File: src/rtl/snitch_icache_pkg.sv
// Shared types and helpers for the instruction-cache refill path.
package snitch_icache_pkg;

  typedef enum logic [1:0] {
    IDLE,
    COLLECT,
    WRITE,
    RESPOND
  } refill_state_e;

  function automatic int unsigned beats_per_line(input int unsigned line_w,
                                                 input int unsigned beat_w);
    return line_w / beat_w;
  endfunction

  function automatic int unsigned cnt_width(input int unsigned n);
    return (n > 1) ? $clog2(n) : 1;
  endfunction

endpackage

File: src/rtl/snitch_icache_refill_writer_if.sv
// Miss, refill-beat, RAM-write and completion channels of the refill writer.
interface snitch_icache_refill_writer_if #(
  parameter int unsigned FETCH_AW    = 32,
  parameter int unsigned ID_WIDTH    = 4,
  parameter int unsigned LINE_WIDTH  = 128,
  parameter int unsigned BEAT_WIDTH  = 32,
  parameter int unsigned WAY_COUNT   = 4,
  parameter int unsigned LINE_ALIGN  = 4,
  parameter int unsigned COUNT_ALIGN = 5,
  parameter int unsigned TAG_WIDTH   = FETCH_AW - LINE_ALIGN - COUNT_ALIGN,
  parameter int unsigned SET_ALIGN   = (WAY_COUNT > 1) ? $clog2(WAY_COUNT) : 1
);

  logic [FETCH_AW-1:0]    miss_addr_i;
  logic [ID_WIDTH-1:0]    miss_id_i;
  logic                   miss_valid_i;
  logic                   miss_ready_o;

  logic [BEAT_WIDTH-1:0]  refill_data_i;
  logic                   refill_error_i;
  logic                   refill_last_i;
  logic                   refill_valid_i;
  logic                   refill_ready_o;

  logic [COUNT_ALIGN-1:0] write_addr_o;
  logic [SET_ALIGN-1:0]   write_set_o;
  logic [LINE_WIDTH-1:0]  write_data_o;
  logic [TAG_WIDTH-1:0]   write_tag_o;
  logic                   write_error_o;
  logic                   write_valid_o;
  logic                   write_ready_i;

  logic [ID_WIDTH-1:0]    rsp_id_o;
  logic [LINE_WIDTH-1:0]  rsp_data_o;
  logic                   rsp_error_o;
  logic                   rsp_valid_o;
  logic                   rsp_ready_i;

  modport slave (
    input  miss_addr_i, miss_id_i, miss_valid_i,
    output miss_ready_o,
    input  refill_data_i, refill_error_i, refill_last_i, refill_valid_i,
    output refill_ready_o,
    output write_addr_o, write_set_o, write_data_o, write_tag_o, write_error_o,
    output write_valid_o,
    input  write_ready_i,
    output rsp_id_o, rsp_data_o, rsp_error_o, rsp_valid_o,
    input  rsp_ready_i
  );

  modport master (
    output miss_addr_i, miss_id_i, miss_valid_i,
    input  miss_ready_o,
    output refill_data_i, refill_error_i, refill_last_i, refill_valid_i,
    input  refill_ready_o,
    input  write_addr_o, write_set_o, write_data_o, write_tag_o, write_error_o,
    input  write_valid_o,
    output write_ready_i,
    input  rsp_id_o, rsp_data_o, rsp_error_o, rsp_valid_o,
    output rsp_ready_i
  );

endinterface

File: src/rtl/snitch_icache_refill_writer.sv
// Assembles refill beats into a cache line, writes it into a round-robin victim
// way of the lookup RAM, then reports the completed line to the miss handler.
module snitch_icache_refill_writer
  import snitch_icache_pkg::*;
#(
  parameter int unsigned FETCH_AW    = 32,
  parameter int unsigned ID_WIDTH    = 4,
  parameter int unsigned LINE_WIDTH  = 128,
  parameter int unsigned BEAT_WIDTH  = 32,
  parameter int unsigned WAY_COUNT   = 4,
  parameter int unsigned LINE_ALIGN  = 4,
  parameter int unsigned COUNT_ALIGN = 5,
  parameter int unsigned TAG_WIDTH   = FETCH_AW - LINE_ALIGN - COUNT_ALIGN,
  parameter int unsigned SET_ALIGN   = (WAY_COUNT > 1) ? $clog2(WAY_COUNT) : 1
) (
  input logic clk_i,
  input logic rst_i,
  snitch_icache_refill_writer_if.slave bus
);

  localparam int unsigned BEATS = beats_per_line(LINE_WIDTH, BEAT_WIDTH);
  localparam int unsigned CNT_W = cnt_width(BEATS);
  localparam logic [CNT_W-1:0]     LAST_BEAT = CNT_W'(BEATS - 1);
  localparam logic [SET_ALIGN-1:0] LAST_WAY  = SET_ALIGN'(WAY_COUNT - 1);

  refill_state_e          state_q;
  logic [CNT_W-1:0]       beat_cnt;
  logic                   err_q;
  logic [SET_ALIGN-1:0]   victim_q;
  logic [LINE_WIDTH-1:0]  line_q;
  logic [COUNT_ALIGN-1:0] index_q;
  logic [TAG_WIDTH-1:0]   tag_q;
  logic [ID_WIDTH-1:0]    id_q;
  logic                   miss_ready_q;
  logic                   refill_ready_q;
  logic                   write_valid_q;
  logic                   rsp_valid_q;

  logic beat_hs;
  logic beat_final;
  logic unused_offset;

  // Byte offset within the line never reaches the RAM.
  assign unused_offset = ^bus.miss_addr_i[LINE_ALIGN-1:0];

  assign beat_hs    = bus.refill_valid_i & refill_ready_q;
  assign beat_final = (beat_cnt == LAST_BEAT) | bus.refill_last_i;

  always_ff @(posedge clk_i) begin
    if (rst_i) begin
      state_q        <= IDLE;
      beat_cnt       <= '0;
      err_q          <= 1'b0;
      victim_q       <= '0;
      line_q         <= '0;
      miss_ready_q   <= 1'b1;
      refill_ready_q <= 1'b0;
      write_valid_q  <= 1'b0;
      rsp_valid_q    <= 1'b0;
    end else begin
      case (state_q)
        IDLE: begin
          if (bus.miss_valid_i && miss_ready_q) begin
            index_q        <= bus.miss_addr_i[LINE_ALIGN +: COUNT_ALIGN];
            tag_q          <= bus.miss_addr_i[FETCH_AW-1 : LINE_ALIGN+COUNT_ALIGN];
            id_q           <= bus.miss_id_i;
            beat_cnt       <= '0;
            err_q          <= 1'b0;
            line_q         <= '0;
            miss_ready_q   <= 1'b0;
            refill_ready_q <= 1'b1;
            state_q        <= COLLECT;
          end
        end
        COLLECT: begin
          if (beat_hs) begin
            for (int b = 0; b < BEATS; b++) begin
              if (beat_cnt == CNT_W'(b)) begin
                line_q[b*BEAT_WIDTH +: BEAT_WIDTH] <= bus.refill_data_i;
              end
            end
            beat_cnt <= beat_cnt + 1'b1;
            // A last flag that disagrees with the beat count (early or missing)
            // marks the line as unusable.
            err_q <= err_q | bus.refill_error_i
                   | ((beat_cnt == LAST_BEAT) != bus.refill_last_i);
            if (beat_final) begin
              refill_ready_q <= 1'b0;
              write_valid_q  <= 1'b1;
              state_q        <= WRITE;
            end
          end
        end
        WRITE: begin
          if (bus.write_ready_i) begin
            victim_q      <= (victim_q == LAST_WAY) ? '0 : victim_q + 1'b1;
            write_valid_q <= 1'b0;
            rsp_valid_q   <= 1'b1;
            state_q       <= RESPOND;
          end
        end
        RESPOND: begin
          if (bus.rsp_ready_i) begin
            rsp_valid_q  <= 1'b0;
            miss_ready_q <= 1'b1;
            state_q      <= IDLE;
          end
        end
        default: state_q <= IDLE;
      endcase
    end
  end

  assign bus.miss_ready_o   = miss_ready_q;
  assign bus.refill_ready_o = refill_ready_q;
  assign bus.write_addr_o   = index_q;
  assign bus.write_set_o    = victim_q;
  assign bus.write_data_o   = line_q;
  assign bus.write_tag_o    = tag_q;
  assign bus.write_error_o  = err_q;
  assign bus.write_valid_o  = write_valid_q;
  assign bus.rsp_id_o       = id_q;
  assign bus.rsp_data_o     = line_q;
  assign bus.rsp_error_o    = err_q;
  assign bus.rsp_valid_o    = rsp_valid_q;

  // A final beat arriving without its last flag must still end the collection
  // and poison the line.
  missing_last_poisons: assert property (@(posedge clk_i) disable iff (rst_i)
    (state_q == COLLECT && beat_hs && beat_cnt == LAST_BEAT && !bus.refill_last_i)
    |=> (state_q == WRITE && err_q));

endmodule

File: src/flat_wrapper.sv
// flat-port wrapper written by rule: the top's interface ports become plain ports
module snitch_icache_refill_writer_flat import snitch_icache_pkg::*;
#(
  parameter int unsigned FETCH_AW    = 32,
  parameter int unsigned ID_WIDTH    = 4,
  parameter int unsigned LINE_WIDTH  = 128,
  parameter int unsigned BEAT_WIDTH  = 32,
  parameter int unsigned WAY_COUNT   = 4,
  parameter int unsigned LINE_ALIGN  = 4,
  parameter int unsigned COUNT_ALIGN = 5,
  parameter int unsigned TAG_WIDTH   = FETCH_AW - LINE_ALIGN - COUNT_ALIGN,
  parameter int unsigned SET_ALIGN   = (WAY_COUNT > 1) ? $clog2(WAY_COUNT) : 1
)
  (clk_i, rst_i, bus_miss_addr_i, bus_miss_id_i, bus_miss_valid_i, bus_miss_ready_o, bus_refill_data_i, bus_refill_error_i, bus_refill_last_i, bus_refill_valid_i, bus_refill_ready_o, bus_write_addr_o, bus_write_set_o, bus_write_data_o, bus_write_tag_o, bus_write_error_o, bus_write_valid_o, bus_write_ready_i, bus_rsp_id_o, bus_rsp_data_o, bus_rsp_error_o, bus_rsp_valid_o, bus_rsp_ready_i);
  snitch_icache_refill_writer_if #(.FETCH_AW(FETCH_AW), .ID_WIDTH(ID_WIDTH), .LINE_WIDTH(LINE_WIDTH), .BEAT_WIDTH(BEAT_WIDTH), .WAY_COUNT(WAY_COUNT), .LINE_ALIGN(LINE_ALIGN), .COUNT_ALIGN(COUNT_ALIGN), .TAG_WIDTH(TAG_WIDTH), .SET_ALIGN(SET_ALIGN)) bus_i ();
  input logic clk_i;
  input logic rst_i;
  input wire logic [$bits(bus_i.miss_addr_i)-1:0] bus_miss_addr_i;
  input wire logic [$bits(bus_i.miss_id_i)-1:0] bus_miss_id_i;
  input wire logic [$bits(bus_i.miss_valid_i)-1:0] bus_miss_valid_i;
  output wire logic [$bits(bus_i.miss_ready_o)-1:0] bus_miss_ready_o;
  input wire logic [$bits(bus_i.refill_data_i)-1:0] bus_refill_data_i;
  input wire logic [$bits(bus_i.refill_error_i)-1:0] bus_refill_error_i;
  input wire logic [$bits(bus_i.refill_last_i)-1:0] bus_refill_last_i;
  input wire logic [$bits(bus_i.refill_valid_i)-1:0] bus_refill_valid_i;
  output wire logic [$bits(bus_i.refill_ready_o)-1:0] bus_refill_ready_o;
  output wire logic [$bits(bus_i.write_addr_o)-1:0] bus_write_addr_o;
  output wire logic [$bits(bus_i.write_set_o)-1:0] bus_write_set_o;
  output wire logic [$bits(bus_i.write_data_o)-1:0] bus_write_data_o;
  output wire logic [$bits(bus_i.write_tag_o)-1:0] bus_write_tag_o;
  output wire logic [$bits(bus_i.write_error_o)-1:0] bus_write_error_o;
  output wire logic [$bits(bus_i.write_valid_o)-1:0] bus_write_valid_o;
  input wire logic [$bits(bus_i.write_ready_i)-1:0] bus_write_ready_i;
  output wire logic [$bits(bus_i.rsp_id_o)-1:0] bus_rsp_id_o;
  output wire logic [$bits(bus_i.rsp_data_o)-1:0] bus_rsp_data_o;
  output wire logic [$bits(bus_i.rsp_error_o)-1:0] bus_rsp_error_o;
  output wire logic [$bits(bus_i.rsp_valid_o)-1:0] bus_rsp_valid_o;
  input wire logic [$bits(bus_i.rsp_ready_i)-1:0] bus_rsp_ready_i;
  assign bus_i.miss_addr_i = bus_miss_addr_i;
  assign bus_i.miss_id_i = bus_miss_id_i;
  assign bus_i.miss_valid_i = bus_miss_valid_i;
  assign bus_miss_ready_o = bus_i.miss_ready_o;
  assign bus_i.refill_data_i = bus_refill_data_i;
  assign bus_i.refill_error_i = bus_refill_error_i;
  assign bus_i.refill_last_i = bus_refill_last_i;
  assign bus_i.refill_valid_i = bus_refill_valid_i;
  assign bus_refill_ready_o = bus_i.refill_ready_o;
  assign bus_write_addr_o = bus_i.write_addr_o;
  assign bus_write_set_o = bus_i.write_set_o;
  assign bus_write_data_o = bus_i.write_data_o;
  assign bus_write_tag_o = bus_i.write_tag_o;
  assign bus_write_error_o = bus_i.write_error_o;
  assign bus_write_valid_o = bus_i.write_valid_o;
  assign bus_i.write_ready_i = bus_write_ready_i;
  assign bus_rsp_id_o = bus_i.rsp_id_o;
  assign bus_rsp_data_o = bus_i.rsp_data_o;
  assign bus_rsp_error_o = bus_i.rsp_error_o;
  assign bus_rsp_valid_o = bus_i.rsp_valid_o;
  assign bus_i.rsp_ready_i = bus_rsp_ready_i;
  snitch_icache_refill_writer #(.FETCH_AW(FETCH_AW), .ID_WIDTH(ID_WIDTH), .LINE_WIDTH(LINE_WIDTH), .BEAT_WIDTH(BEAT_WIDTH), .WAY_COUNT(WAY_COUNT), .LINE_ALIGN(LINE_ALIGN), .COUNT_ALIGN(COUNT_ALIGN), .TAG_WIDTH(TAG_WIDTH), .SET_ALIGN(SET_ALIGN)) u_core (.clk_i(clk_i), .rst_i(rst_i), .bus(bus_i));
endmodule
File: config.mk
export PLATFORM = asap7
export DESIGN_NAME = snitch_icache_refill_writer_flat
export DESIGN_NICKNAME = d
export VERILOG_FILES = /design/src/rtl/snitch_icache_pkg.sv /design/src/rtl/snitch_icache_refill_writer_if.sv /design/src/rtl/snitch_icache_refill_writer.sv /design/src/flat_wrapper.sv
export SDC_FILE = /design/constraint.sdc
export NUM_CORES = 1
export LEC_CHECK = 0
export BUFFER_PORTS_ARGS = -buffer_cell BUFx3_ASAP7_75t_R
export CAP_MARGIN = 20
export CORE_ASPECT_RATIO = 0.75
export CORE_MARGIN = 0.5
export CORE_UTILIZATION = 46
export CORNER = BC
export CTS_CLUSTER_SIZE = 10
export DETAILED_ROUTE_END_ITERATION = 12
export GPL_TIMING_DRIVEN = 0
export MAX_ROUTING_LAYER = M5
export PLACE_DENSITY = 0.75
export SYNTH_ARGS = -nofsm -noshare
export SYNTH_HDL_FRONTEND = slang
export SYNTH_SLANG_ARGS = --single-unit
export TNS_END_PERCENT = 20
File: constraint.sdc
# times in ps, capacitances in fF
create_clock -name clk_i -period 185 [get_ports clk_i]
set_input_delay 27.75 -clock clk_i [delete_from_list [all_inputs] [get_ports clk_i]]
set_output_delay 27.75 -clock clk_i [all_outputs]
set_load 0.5 [all_outputs]
==> results by group, run 1 <==
Finish
  • Most frequent cells in the layout: BUFx3 (401), BUFx2 (288), INVx1 (173)
  • Layout cell share with drive strength beyond 1: 0.615
  • Final Util: 0.667
  • Final nets: 1701
  • Number of diodes: 0
  • Area Overhead vs Synth: 42.4%
  • Commonest non-fill, non-tap cell in the layout: BUFx3

Power
  • Power per cell area: about 25000 nW/um2
  • VDD IR-drop max: between 9 and 10 mV
  • Final Power: ~4.7 mW
  • Leak pwr: 129 nW

Timing
  • Worst Skew: 4.80 ps
  • Final setup fails: a little over 80
  • Slew margin rel.: 0.850
  • Fin crit share: 1.02
  • Fmax: between 5000 and 6000 MHz
  • Final Hold Vio Count: 0
  • Worst Setup Slack, final: -4.53 ps
  • Final Critical Period: 190 ps
  • Worst-Margin Slew: between 40 and 50 ps
  • Max Slew Vio Count: 0
  • RSZ-0062 raised after global routing: true

Die
  • Die ar.: 317 um2
  • Core outline area: roughly 280 um2
  • Ports: about 370
  • Initial Utilization: 0.469
  • DIE WIDTH: 20.4 um
  • Die Height: 15.5 um
  • Rows: 53

GRT
  • Pin count of the biggest net entering global routing: 17
  • Grt ovf: 0
  • Total Routing Usage GR: 0.168
  • First-pass GRT wire length: between 5 and 6 mm
  • Vias in the first global route: ~11000

Route
  • DR WL M3: around 1.6 mm
  • Post-route ant nets: 0
  • Residual DRC: 0
  • Starting DRT DRC Count: between 400 and 500
  • M4 WL: roughly 490 um
  • M2 WL: 1.32 mm
  • Via count: around 12000
  • Average wire per standard cell: between 2 and 2.5 um
  • Vias per cell: 6.66
  • Post-Route WL: ~3.5 mm
  • Drt pass-1 iters: 8

Clock tree
  • Later-pin clock latency in the skew report: around 63 ps
  • Clock Pin Slew Worst Setup and Hold Paths: about 15 ps
  • CTS max path bufs: 2
  • Clk root buf: BUFx4
  • H-tree depth: 4
  • CTS Buf Count: 17
  • # clock sinks: approximately 170
  • CTS tree: done

Setup path
  • CP startpoint kind: register
  • CP max stage delay: 53 ps
  • Crit. Startpoint: u_core.state_q[0]
  • Reg-to-Reg Start: u_core.state_q[0]
  • Slowest CP cell: DFFHQNx2
  • WP data required: roughly 240 ps
  • Worst path arrival time: approximately 240 ps
  • Crit. End Element: register
  • Worst-path cell chain: NAND2x2 > OR3x1 > BUFx6f > BUFx4 > BUFx3 > AO221x1 > OA21x2
  • Worst Path Max Fanout: 10
  • Crit Path Class: register to register

Outcome
  • Status: finished, violations left
  • Violated checks: negative setup slack

Logic synthesis
  • Ys flop type: DFFHQNx1
  • Post-Syn Instances: between 1000 and 1500
  • Syn_nets: 1171
  • Async SR Flop Fraction: 0
  • Synth Warn #: 1
  • Sequential area share after synthesis: 0.385
  • Area of the mapped netlist: 130 um2
  • Yosys cell types: 29
  • Mean Syn Cell Area: roughly 0.12 um2
  • Yosys reg bits: approximately 170

Placed design
  • Hpwl dp: between 2 and 3 mm
  • Port bufs: approximately 370
  • RD Place Congestion: around 0.62

Job
  • Max-Cap Viols: 0

Worst hold path
  • HP Class: input port to register
  • Hold path start: bus_miss_addr_i[19]
==> state kept, by name, indices dropped and copies added (netlist names) <==
signal / cells
u_core.bus.rsp_id_o: 4
u_core.bus.write_tag_o: 23
u_core.state_q: 2
u_core.beat_cnt: 2
u_core.bus.miss_ready_o: 1
u_core.bus.write_addr_o: 5
u_core.bus.rsp_data_o: 128
u_core.bus.rsp_valid_o: 1
u_core.bus.rsp_error_o: 1
u_core.bus.refill_ready_o: 1
u_core.bus.write_valid_o: 1
u_core.bus.write_set_o: 2
==> cells in the mapped netlist, types with 2 or more instances <==
cell	instances	area, um2
BUFx2	191	13.9
INVx1	173	7.57
DFFHQNx1	171	49.9
NOR2x1	130	11.4
OA21x2	99	10.1
OA211x2	71	8.28
AO221x1	64	9.33
AO21x1	41	3.59
AND2x2	35	3.06
NAND2x1	33	2.89
AO21x2	30	3.06
BUFx3	14	1.22
BUFx6f	12	1.75
AND3x1	4	0.350
AOI21x1	4	0.467
OR3x1	4	0.350
AND4x1	2	0.204
AO22x1	2	0.262
AOI211x1	2	0.350
INVx2	2	0.117
OR4x1	2	0.204
XNOR2x2	2	0.321
==> cells by family (layout without fill, tap and decap cells) <==
family	count (synthesis)	after routing	synth area share
xor+xnor	2	2	0.00247
flops	171	171	0.385
simple gates	214	214	0.146
buf+inv	394	936	0.192
compound gates	314	314	0.274
==> worst max-delay path, delay by kind of cell, from the launching register on <==
kind / cells / cell delay (ps)
buffers and inverters: 3 / 54
flip-flops: 1 / 53
AO/OA/AOI/OAI: 2 / 39
AND/OR/NAND/NOR: 2 / 31
==> stage by stage <==
stage	std cells	setup WS [ps]	hold slack [ps]	area, um2	setup TNS, ps
finish	1743	-4.53	1.64	185	-155
global route	1743	-8.05	0.0303	185	-518
CTS	1723	-4.20	0.0497	182	-161
detailed placement	1567	-15.2	40.2	165	-1359
global placement	1567	-15.1	40.7	165	-1305
floorplan	1095	0.945	33.3	130	0
==> per-layer routing <==
metal / part of all wire / GRT usage
M3: 0.44 / 0.241
M4: 0.14 / 0.0429
M2: 0.37 / 0.315
M6: 0 / -
M5: 0.046 / 0.0374
M7: 0 / -
==> final cells by class <==
type / instances / area (um2)
Fill cell: 1456 / 92.0
Sequential cell: 171 / 49.9
Clock buffer: 25 / 5.77
Multi-Input combinational cell: 530 / 54.9
Clock inverter: 6 / 1.05
Tap cell: 106 / 3.09
Inverter: 176 / 7.76
Timing Repair Buffer: 512 / 43.8
Buffer: 217 / 18.4
==> power breakdown <==
group / switching [mW] / internal [mW]
clock network: 0.583 / 0.915
registers: 0.134 / 1.68
logic: 0.484 / 0.862
total: 1.20 / 3.46
==> what timing repair did <==
| action | 4_1_cts | 5_1_grt |
|---|---|---|
| gates resized for setup | 15 | 52 |
| hold endpoints to repair | 170 | 13 |
| gates cloned | 6 | 4 |
| pin swaps | 25 | 8 |
| setup endpoints to repair | 143 | 158 |
| hold buffers | 108 | 13 |
| setup buffers | 11 | 4 |
==> worst paths after layout <==
| kind | endpoint | slack, ps | cells past startpoint |
|---|---|---|---|
| worst max register to register | u_core.bus.rsp_data_o[57] | -5 | 7 |
| worst min-delay path | u_core.bus.write_tag_o[10] | 2 | 4 |
| worst max-delay path | u_core.bus.rsp_data_o[57] | -5 | 7 |
| worst min register to register | u_core.bus.write_valid_o | 41 | 1 |
Note: power is estimated with default switching activity, not from simulation.
==> run 2, diff against run 1 <==
Settings changed: PLACE_DENSITY 0.75 to 0.81.
==> run 2 against run 1 <==
Net effect:
- global-route usage down 0.081 points
- combinational power about the same
- worst hold slack better by 1.0 ps
- largest power group unchanged
- clock power down 12%
- fmax down 2.6%
- via count down 0.77%
- the run still ends with negative setup slack unresolved
- sequential power about the same
- total power down 4.3%
- critical endpoint is now u_core.bus.rsp_data_o[53]
- non-clock buffer count down 14
- die area unchanged
- design area down 1.7%
==> results by group, run 2 (synthesis gave the netlist of run 1 again) <==
Timing
  • Fmax: approximately 5000 MHz
  • Final Hold Vio Count: 0
  • Fin crit share: 1.05
  • RSZ-0062 raised after global routing: true
  • Worst-Margin Slew: about 47 ps
  • Final setup fails: 90
  • Worst Skew: 4.10 ps
  • Final Critical Period: around 190 ps
  • Max Slew Vio Count: 0
  • Worst Setup Slack, final: -9.61 ps
  • Slew margin rel.: 0.854

Finish
  • Final nets: between 1500 and 2000
  • Finished Layout Cells: roughly 1700
  • Fill cell count: between 1000 and 1500
  • Most frequent cells in the layout: BUFx3 (407), BUFx2 (289), INVx1 (173)
  • Area Overhead vs Synth: 40.0%
  • Number of diodes: 0
  • Number of flip-flops in the largest register: 128
  • Layout cell share with drive strength beyond 1: 0.611
  • Design area: 181 um2
  • Commonest non-fill, non-tap cell in the layout: BUFx3
  • Final Util: 0.656

Route
  • Residual DRC: 0
  • Starting DRT DRC Count: roughly 390
  • Drt pass-1 iters: 6
  • DR WL M3: ~1.6 mm
  • Post-Route WL: 3.46 mm
  • Vias per cell: approximately 6.7
  • Post-route ant nets: 0
  • Average wire per standard cell: about 2 um
  • Via count: approximately 12000
  • M4 WL: about 460 um
  • Max Used Layer: M5
  • M2 WL: between 1 and 1.5 mm

Setup path
  • WP data required: approximately 240 ps
  • Slowest CP cell: DFFHQNx1
  • Worst Path Max Fanout: 5
  • CP max stage delay: roughly 42 ps
  • Crit Path Class: register to register
  • Worst path arrival time: 248 ps
  • Crit. End Element: register
  • CP startpoint kind: register
  • Worst-path cell chain: INVx2 > BUFx3 > OR3x2 > BUFx6f > AOI21x1 > BUFx3 > BUFx6f > OA21x2

GRT
  • Pin count of the biggest net entering global routing: 19
  • Grt ovf: 0
  • First-pass GRT wire length: between 5 and 6 mm
  • Vias in the first global route: 10617
  • Total Routing Usage GR: 0.167

Clock tree
  • Later-pin clock latency in the skew report: 63 ps
  • CTS max path bufs: 2
  • # clock sinks: around 170
  • Clock Pin Slew Worst Setup and Hold Paths: 15 ps
  • Clk root buf: BUFx4
  • H-tree depth: 4
  • CTS Buf Count: 17
  • CTS tree: done

Power
  • Sequential Power Share: 0.407
  • Clk network pwr share: 0.297
  • Psw: 1.22 mW
  • Final Power: about 4.5 mW
  • Leak pwr: ~120 nW
  • Switching fraction of total power: 0.274
  • VDD IR-drop max: slightly below 9 mV
  • Combinational share of power: 0.296
  • P_int: 3.24 mW
  • Power per cell area: roughly 25000 nW/um2

Placed design
  • Placed inst area: between 150 and 200 um2
  • Inst Count DP: 1567
  • RD Place Congestion: ~0.63
  • Port bufs: roughly 370
  • Hpwl dp: 2.65 mm

Die
  • Die ar.: 317 um2
  • Core outline area: 277 um2
  • DIE WIDTH: between 20 and 25 um
  • Initial Utilization: 0.469
  • Rows: 53
  • Die Height: around 16 um
  • Ports: 372

Job
  • Max-Cap Viols: 0

Worst hold path
  • HP Class: input port to register

Outcome
  • Violated checks: negative setup slack
  • Status: finished, violations left
## run 2: cell types whose count changed in the layout (fill, tap and decap cells not counted), sizes merged
cell,before,now
BUF,754,735
CKINVDC,2,4
INV,180,183
## run 2: repair_timing
item | CTS | global route
resized for setup | 27 | 11
pin swaps | 6 | 3
hold buffers | 111 | 6
setup buffers | 10 | 1
endpoints found under the setup margin | 135 | 145
endpoints found under the hold margin | 170 | 6
cloned | 3 | 2
## run 2: critical path: cells and delay by family (launching register included)
kind                   cells  cell delay (ps)
buffers and inverters      5               78
DFF                        1               42
and+or+nand+nor            1               29
AOI/OAI and AO/OA          2               32
## run 2: per-layer routing
layer,track usage,vias up
M1,-,4471
M2,0.321,5799
M3,0.242,1020
M4,0.0347,234
M5,0.0344,0
M6,-,0
M7,-,-
## run 2: path summary, 6_finish.rpt
| kind | cells past startpoint | to | slack, ps | start |
|---|---|---|---|---|
| setup / recovery | 8 | u_core.bus.rsp_data_o[53] | -10 | u_core.state_q[1] |
| hold / removal | 4 | u_core.bus.write_addr_o[4] | 3 | bus_miss_addr_i[8] |
| setup reg to reg | 8 | u_core.bus.rsp_data_o[53] | -10 | u_core.state_q[1] |
| hold reg to reg | 1 | u_core.bus.write_valid_o | 41 | u_core.bus.write_valid_o |
## run 2: cell type report
class | instances | area, um2 | share of cell area
Buffer | 216 | 17.4 | 0.0957
Clock inverter | 11 | 2.01 | 0.0111
Timing Repair Buffer | 499 | 42.1 | 0.232
Inverter | 176 | 7.76 | 0.0427
Tap cell | 106 | 3.09 | 0.0170
Sequential cell | 171 | 49.9 | 0.275
Clock buffer | 20 | 4.36 | 0.0240
Multi-Input combinational cell | 530 | 54.9 | 0.303
## run 2: power by group through the flow
stage	Sequential (mW)	Combinational [mW]	Clock, mW
floorplan	1.84	0.702	0
global placement	1.86	1.22	0
detailed placement	1.86	1.23	0
CTS	1.82	1.31	1.33
global route	1.83	1.38	1.37
finish	1.82	1.32	1.32
## run 2: per-stage QoR
| step | setup TNS [ps] | setup WS [ps] | hold slack (ps) |
|---|---|---|---|
| finish | -466 | -9.61 | 2.68 |
| global route | -706 | -13.1 | 0.0987 |
| CTS | -131 | -7.13 | 0.174 |
| detailed placement | -1438 | -15.8 | 41.0 |
| global placement | -1360 | -15.5 | 40.6 |
| floorplan | 0 | 0.945 | 33.3 |
==> run 3, diff against run 2 <==
Settings changed: SETUP_SLACK_MARGIN set to 30.0.
==> run 3 against run 2 <==
Net effect:
- the run still ends with negative setup slack unresolved
- total power rose by 2.3%
- via count rose by 1.3%
- cell count rose by 0.93%
- design area rose by 4.2%
- sequential cell count did not move
- combinational power rose by 8%
- first-iteration DRC count fell by 12%
- sequential share of layout area fell by 1.1 points
- setup slack improved by 2.3 ps
- critical path type unchanged
==> results by group, run 3 (synthesis gave the netlist of run 1 again) <==
Outcome
  • Status: finished, violations left
  • Violated checks: negative setup slack

Finish
  • Final Util: 0.683
  • Number of flip-flops in the largest register: roughly 130
  • Final nets: between 1500 and 2000
  • Commonest non-fill, non-tap cell in the layout: BUFx3
  • Number of diodes: 0
  • Design area: 189 um2
  • Layout cell share with drive strength beyond 1: 0.639
  • Area Overhead vs Synth: 45.8%
  • Most frequent cells in the layout: BUFx3 (522), DFFHQNx1 (169), INVx1 (161)

Route
  • Drt pass-1 iters: 6
  • Residual DRC: 0
  • M2 WL: ~1.3 mm
  • Post-Route WL: between 3 and 4 mm
  • Via count: 11676
  • Post-route ant nets: 0
  • M4 WL: between 500 and 600 um
  • Vias per cell: roughly 6.7
  • Average wire per standard cell: 2.09 um
  • DR WL M3: between 1.5 and 2 mm
  • Starting DRT DRC Count: approximately 350

Setup path
  • Critical Path Most Common Cell: BUFx6f
  • Worst-path cell chain: OR4x1 > BUFx6f > BUFx12f > AOI21x1 > BUFx3 > BUFx6f > AO21x2
  • Crit. End Element: register
  • CP max stage delay: 54 ps
  • WP buf/inv: 4
  • Slowest CP cell: DFFHQNx2
  • Crit Path Class: register to register
  • Worst Path Max Fanout: 5
  • WP data required: 239 ps
  • Worst path arrival time: 246 ps
  • Family with the most delay on the worst path: buffers and inverters
  • CP startpoint kind: register

Die
  • Die Height: ~16 um
  • DIE WIDTH: between 20 and 25 um
  • Ports: ~370
  • Rows: 53
  • Die ar.: between 300 and 400 um2
  • Initial Utilization: 0.469
  • Core outline area: ~280 um2

Power
  • Power per cell area: ~24000 nW/um2
  • VDD IR-drop max: about 7.4 mV
  • Leak pwr: 139 nW

Timing
  • Worst Setup Slack, final: -7.31 ps
  • Worst-Margin Slew: around 46 ps
  • Fin crit share: 1.04
  • Fmax: slightly above 5000 MHz
  • Final Hold Vio Count: 0
  • Max Slew Vio Count: 0
  • Final Critical Period: around 190 ps
  • Worst Skew: around 4.5 ps
  • Slew margin rel.: 0.857
  • RSZ-0062 raised after global routing: true
  • Final setup fails: 96

Clock tree
  • Later-pin clock latency in the skew report: between 60 and 70 ps
  • H-tree depth: 4
  • CTS Buf Count: 17
  • Clk root buf: BUFx4
  • CTS max path bufs: 2
  • Clock Pin Slew Worst Setup and Hold Paths: 14 ps
  • # clock sinks: around 170
  • CTS tree: done

GRT
  • Pin count of the biggest net entering global routing: 17
  • Vias in the first global route: around 11000
  • First-pass GRT wire length: 5.49 mm
  • Grt ovf: 0
  • Total Routing Usage GR: 0.176

Placed design
  • RD Place Congestion: around 0.62
  • Hpwl dp: between 2 and 3 mm
  • Port bufs: 366
  • Placed inst area: around 160 um2

Worst hold path
  • HP Class: input port to register

Job
  • Max-Cap Viols: 0
run 3: cell count changes in the layout (fill, tap and decap cells not counted), moves of 13 or more:
cell / previous run / this run
BUFx12f: 1 / 14
NAND2x2: 1 / 27
BUFx2: 289 / 159
BUFx3: 407 / 522
NAND2x1: 33 / 7
run 3: layer usage:
layer  global-route usage  vias up  part of all wire
M1                      -     4502                 -
M2                  0.329     5842              0.35
M3                  0.261     1112              0.45
M4                 0.0367      220              0.16
M5                 0.0362        0             0.041
M6                      -        0                 0
M7                      -        -                 0
run 3: area by class of cell:
| cell class | instances | area (um2) |
|---|---|---|
| sequential | 171 | 49.9 |
| clock inverter | 11 | 1.62 |
| buffer | 218 | 22.0 |
| tap | 106 | 3.09 |
| clock buffer | 21 | 4.23 |
| timing repair buffer | 512 | 43.8 |
| inverter | 176 | 7.93 |
| multi-input combinational | 530 | 56.4 |
| fill | 1347 | 87.6 |
run 3: final timing paths:
check | endpoint | slack [ps] | startpoint | depth (start not counted)
worst max-delay path | u_core.bus.rsp_data_o[69] | -7 | u_core.state_q[0] | 7
worst min-delay path | u_core.bus.write_tag_o[8] | 2 | bus_miss_addr_i[17] | 4
worst max register to register | u_core.bus.rsp_data_o[69] | -7 | u_core.state_q[0] | 7
worst min register to register | u_core.bus.write_valid_o | 42 | u_core.bus.write_valid_o | 1
run 3: tightest hold or removal path, cell delays in order:
cell and delay (ps):
BUFx2 11, BUFx3 11, BUFx2 12, OA21x2 16
run 3: through the flow:
step / worst slack (ps) / cells / total power [mW] / hold WS [ps] / setup TNS, ps
2_1_floorplan: 1.69 / 1095 / 2.55 / 33.3 / 0
3_3_place_gp: -12.2 / 1567 / 3.09 / 40.7 / -1142
3_5_place_dp: -13.3 / 1567 / 3.10 / 41.2 / -1255
4_1_cts: -3.05 / 1738 / 4.54 / 0.229 / -89.2
5_1_grt: -10.9 / 1745 / 4.67 / 0.108 / -768
6_report: -7.31 / 1745 / 4.56 / 2.32 / -386
run 3: power breakdown:
| part | internal [mW] | leakage (nW) | switching, mW |
|---|---|---|---|
| Clock | 0.687 | 5.00 | 0.614 |
| Sequential | 1.68 | 27.2 | 0.162 |
| Combinational | 0.920 | 106 | 0.498 |
| Total | 3.29 | 139 | 1.27 |
run 3: timing repair:
action	in CTS	in global routing
pin swaps	42	19
hold buffers	120	3
endpoints found under the setup margin	443	462
cloned	8	2
gates resized for setup	237	35
hold endpoints to repair	170	3
setup buffers	11	2
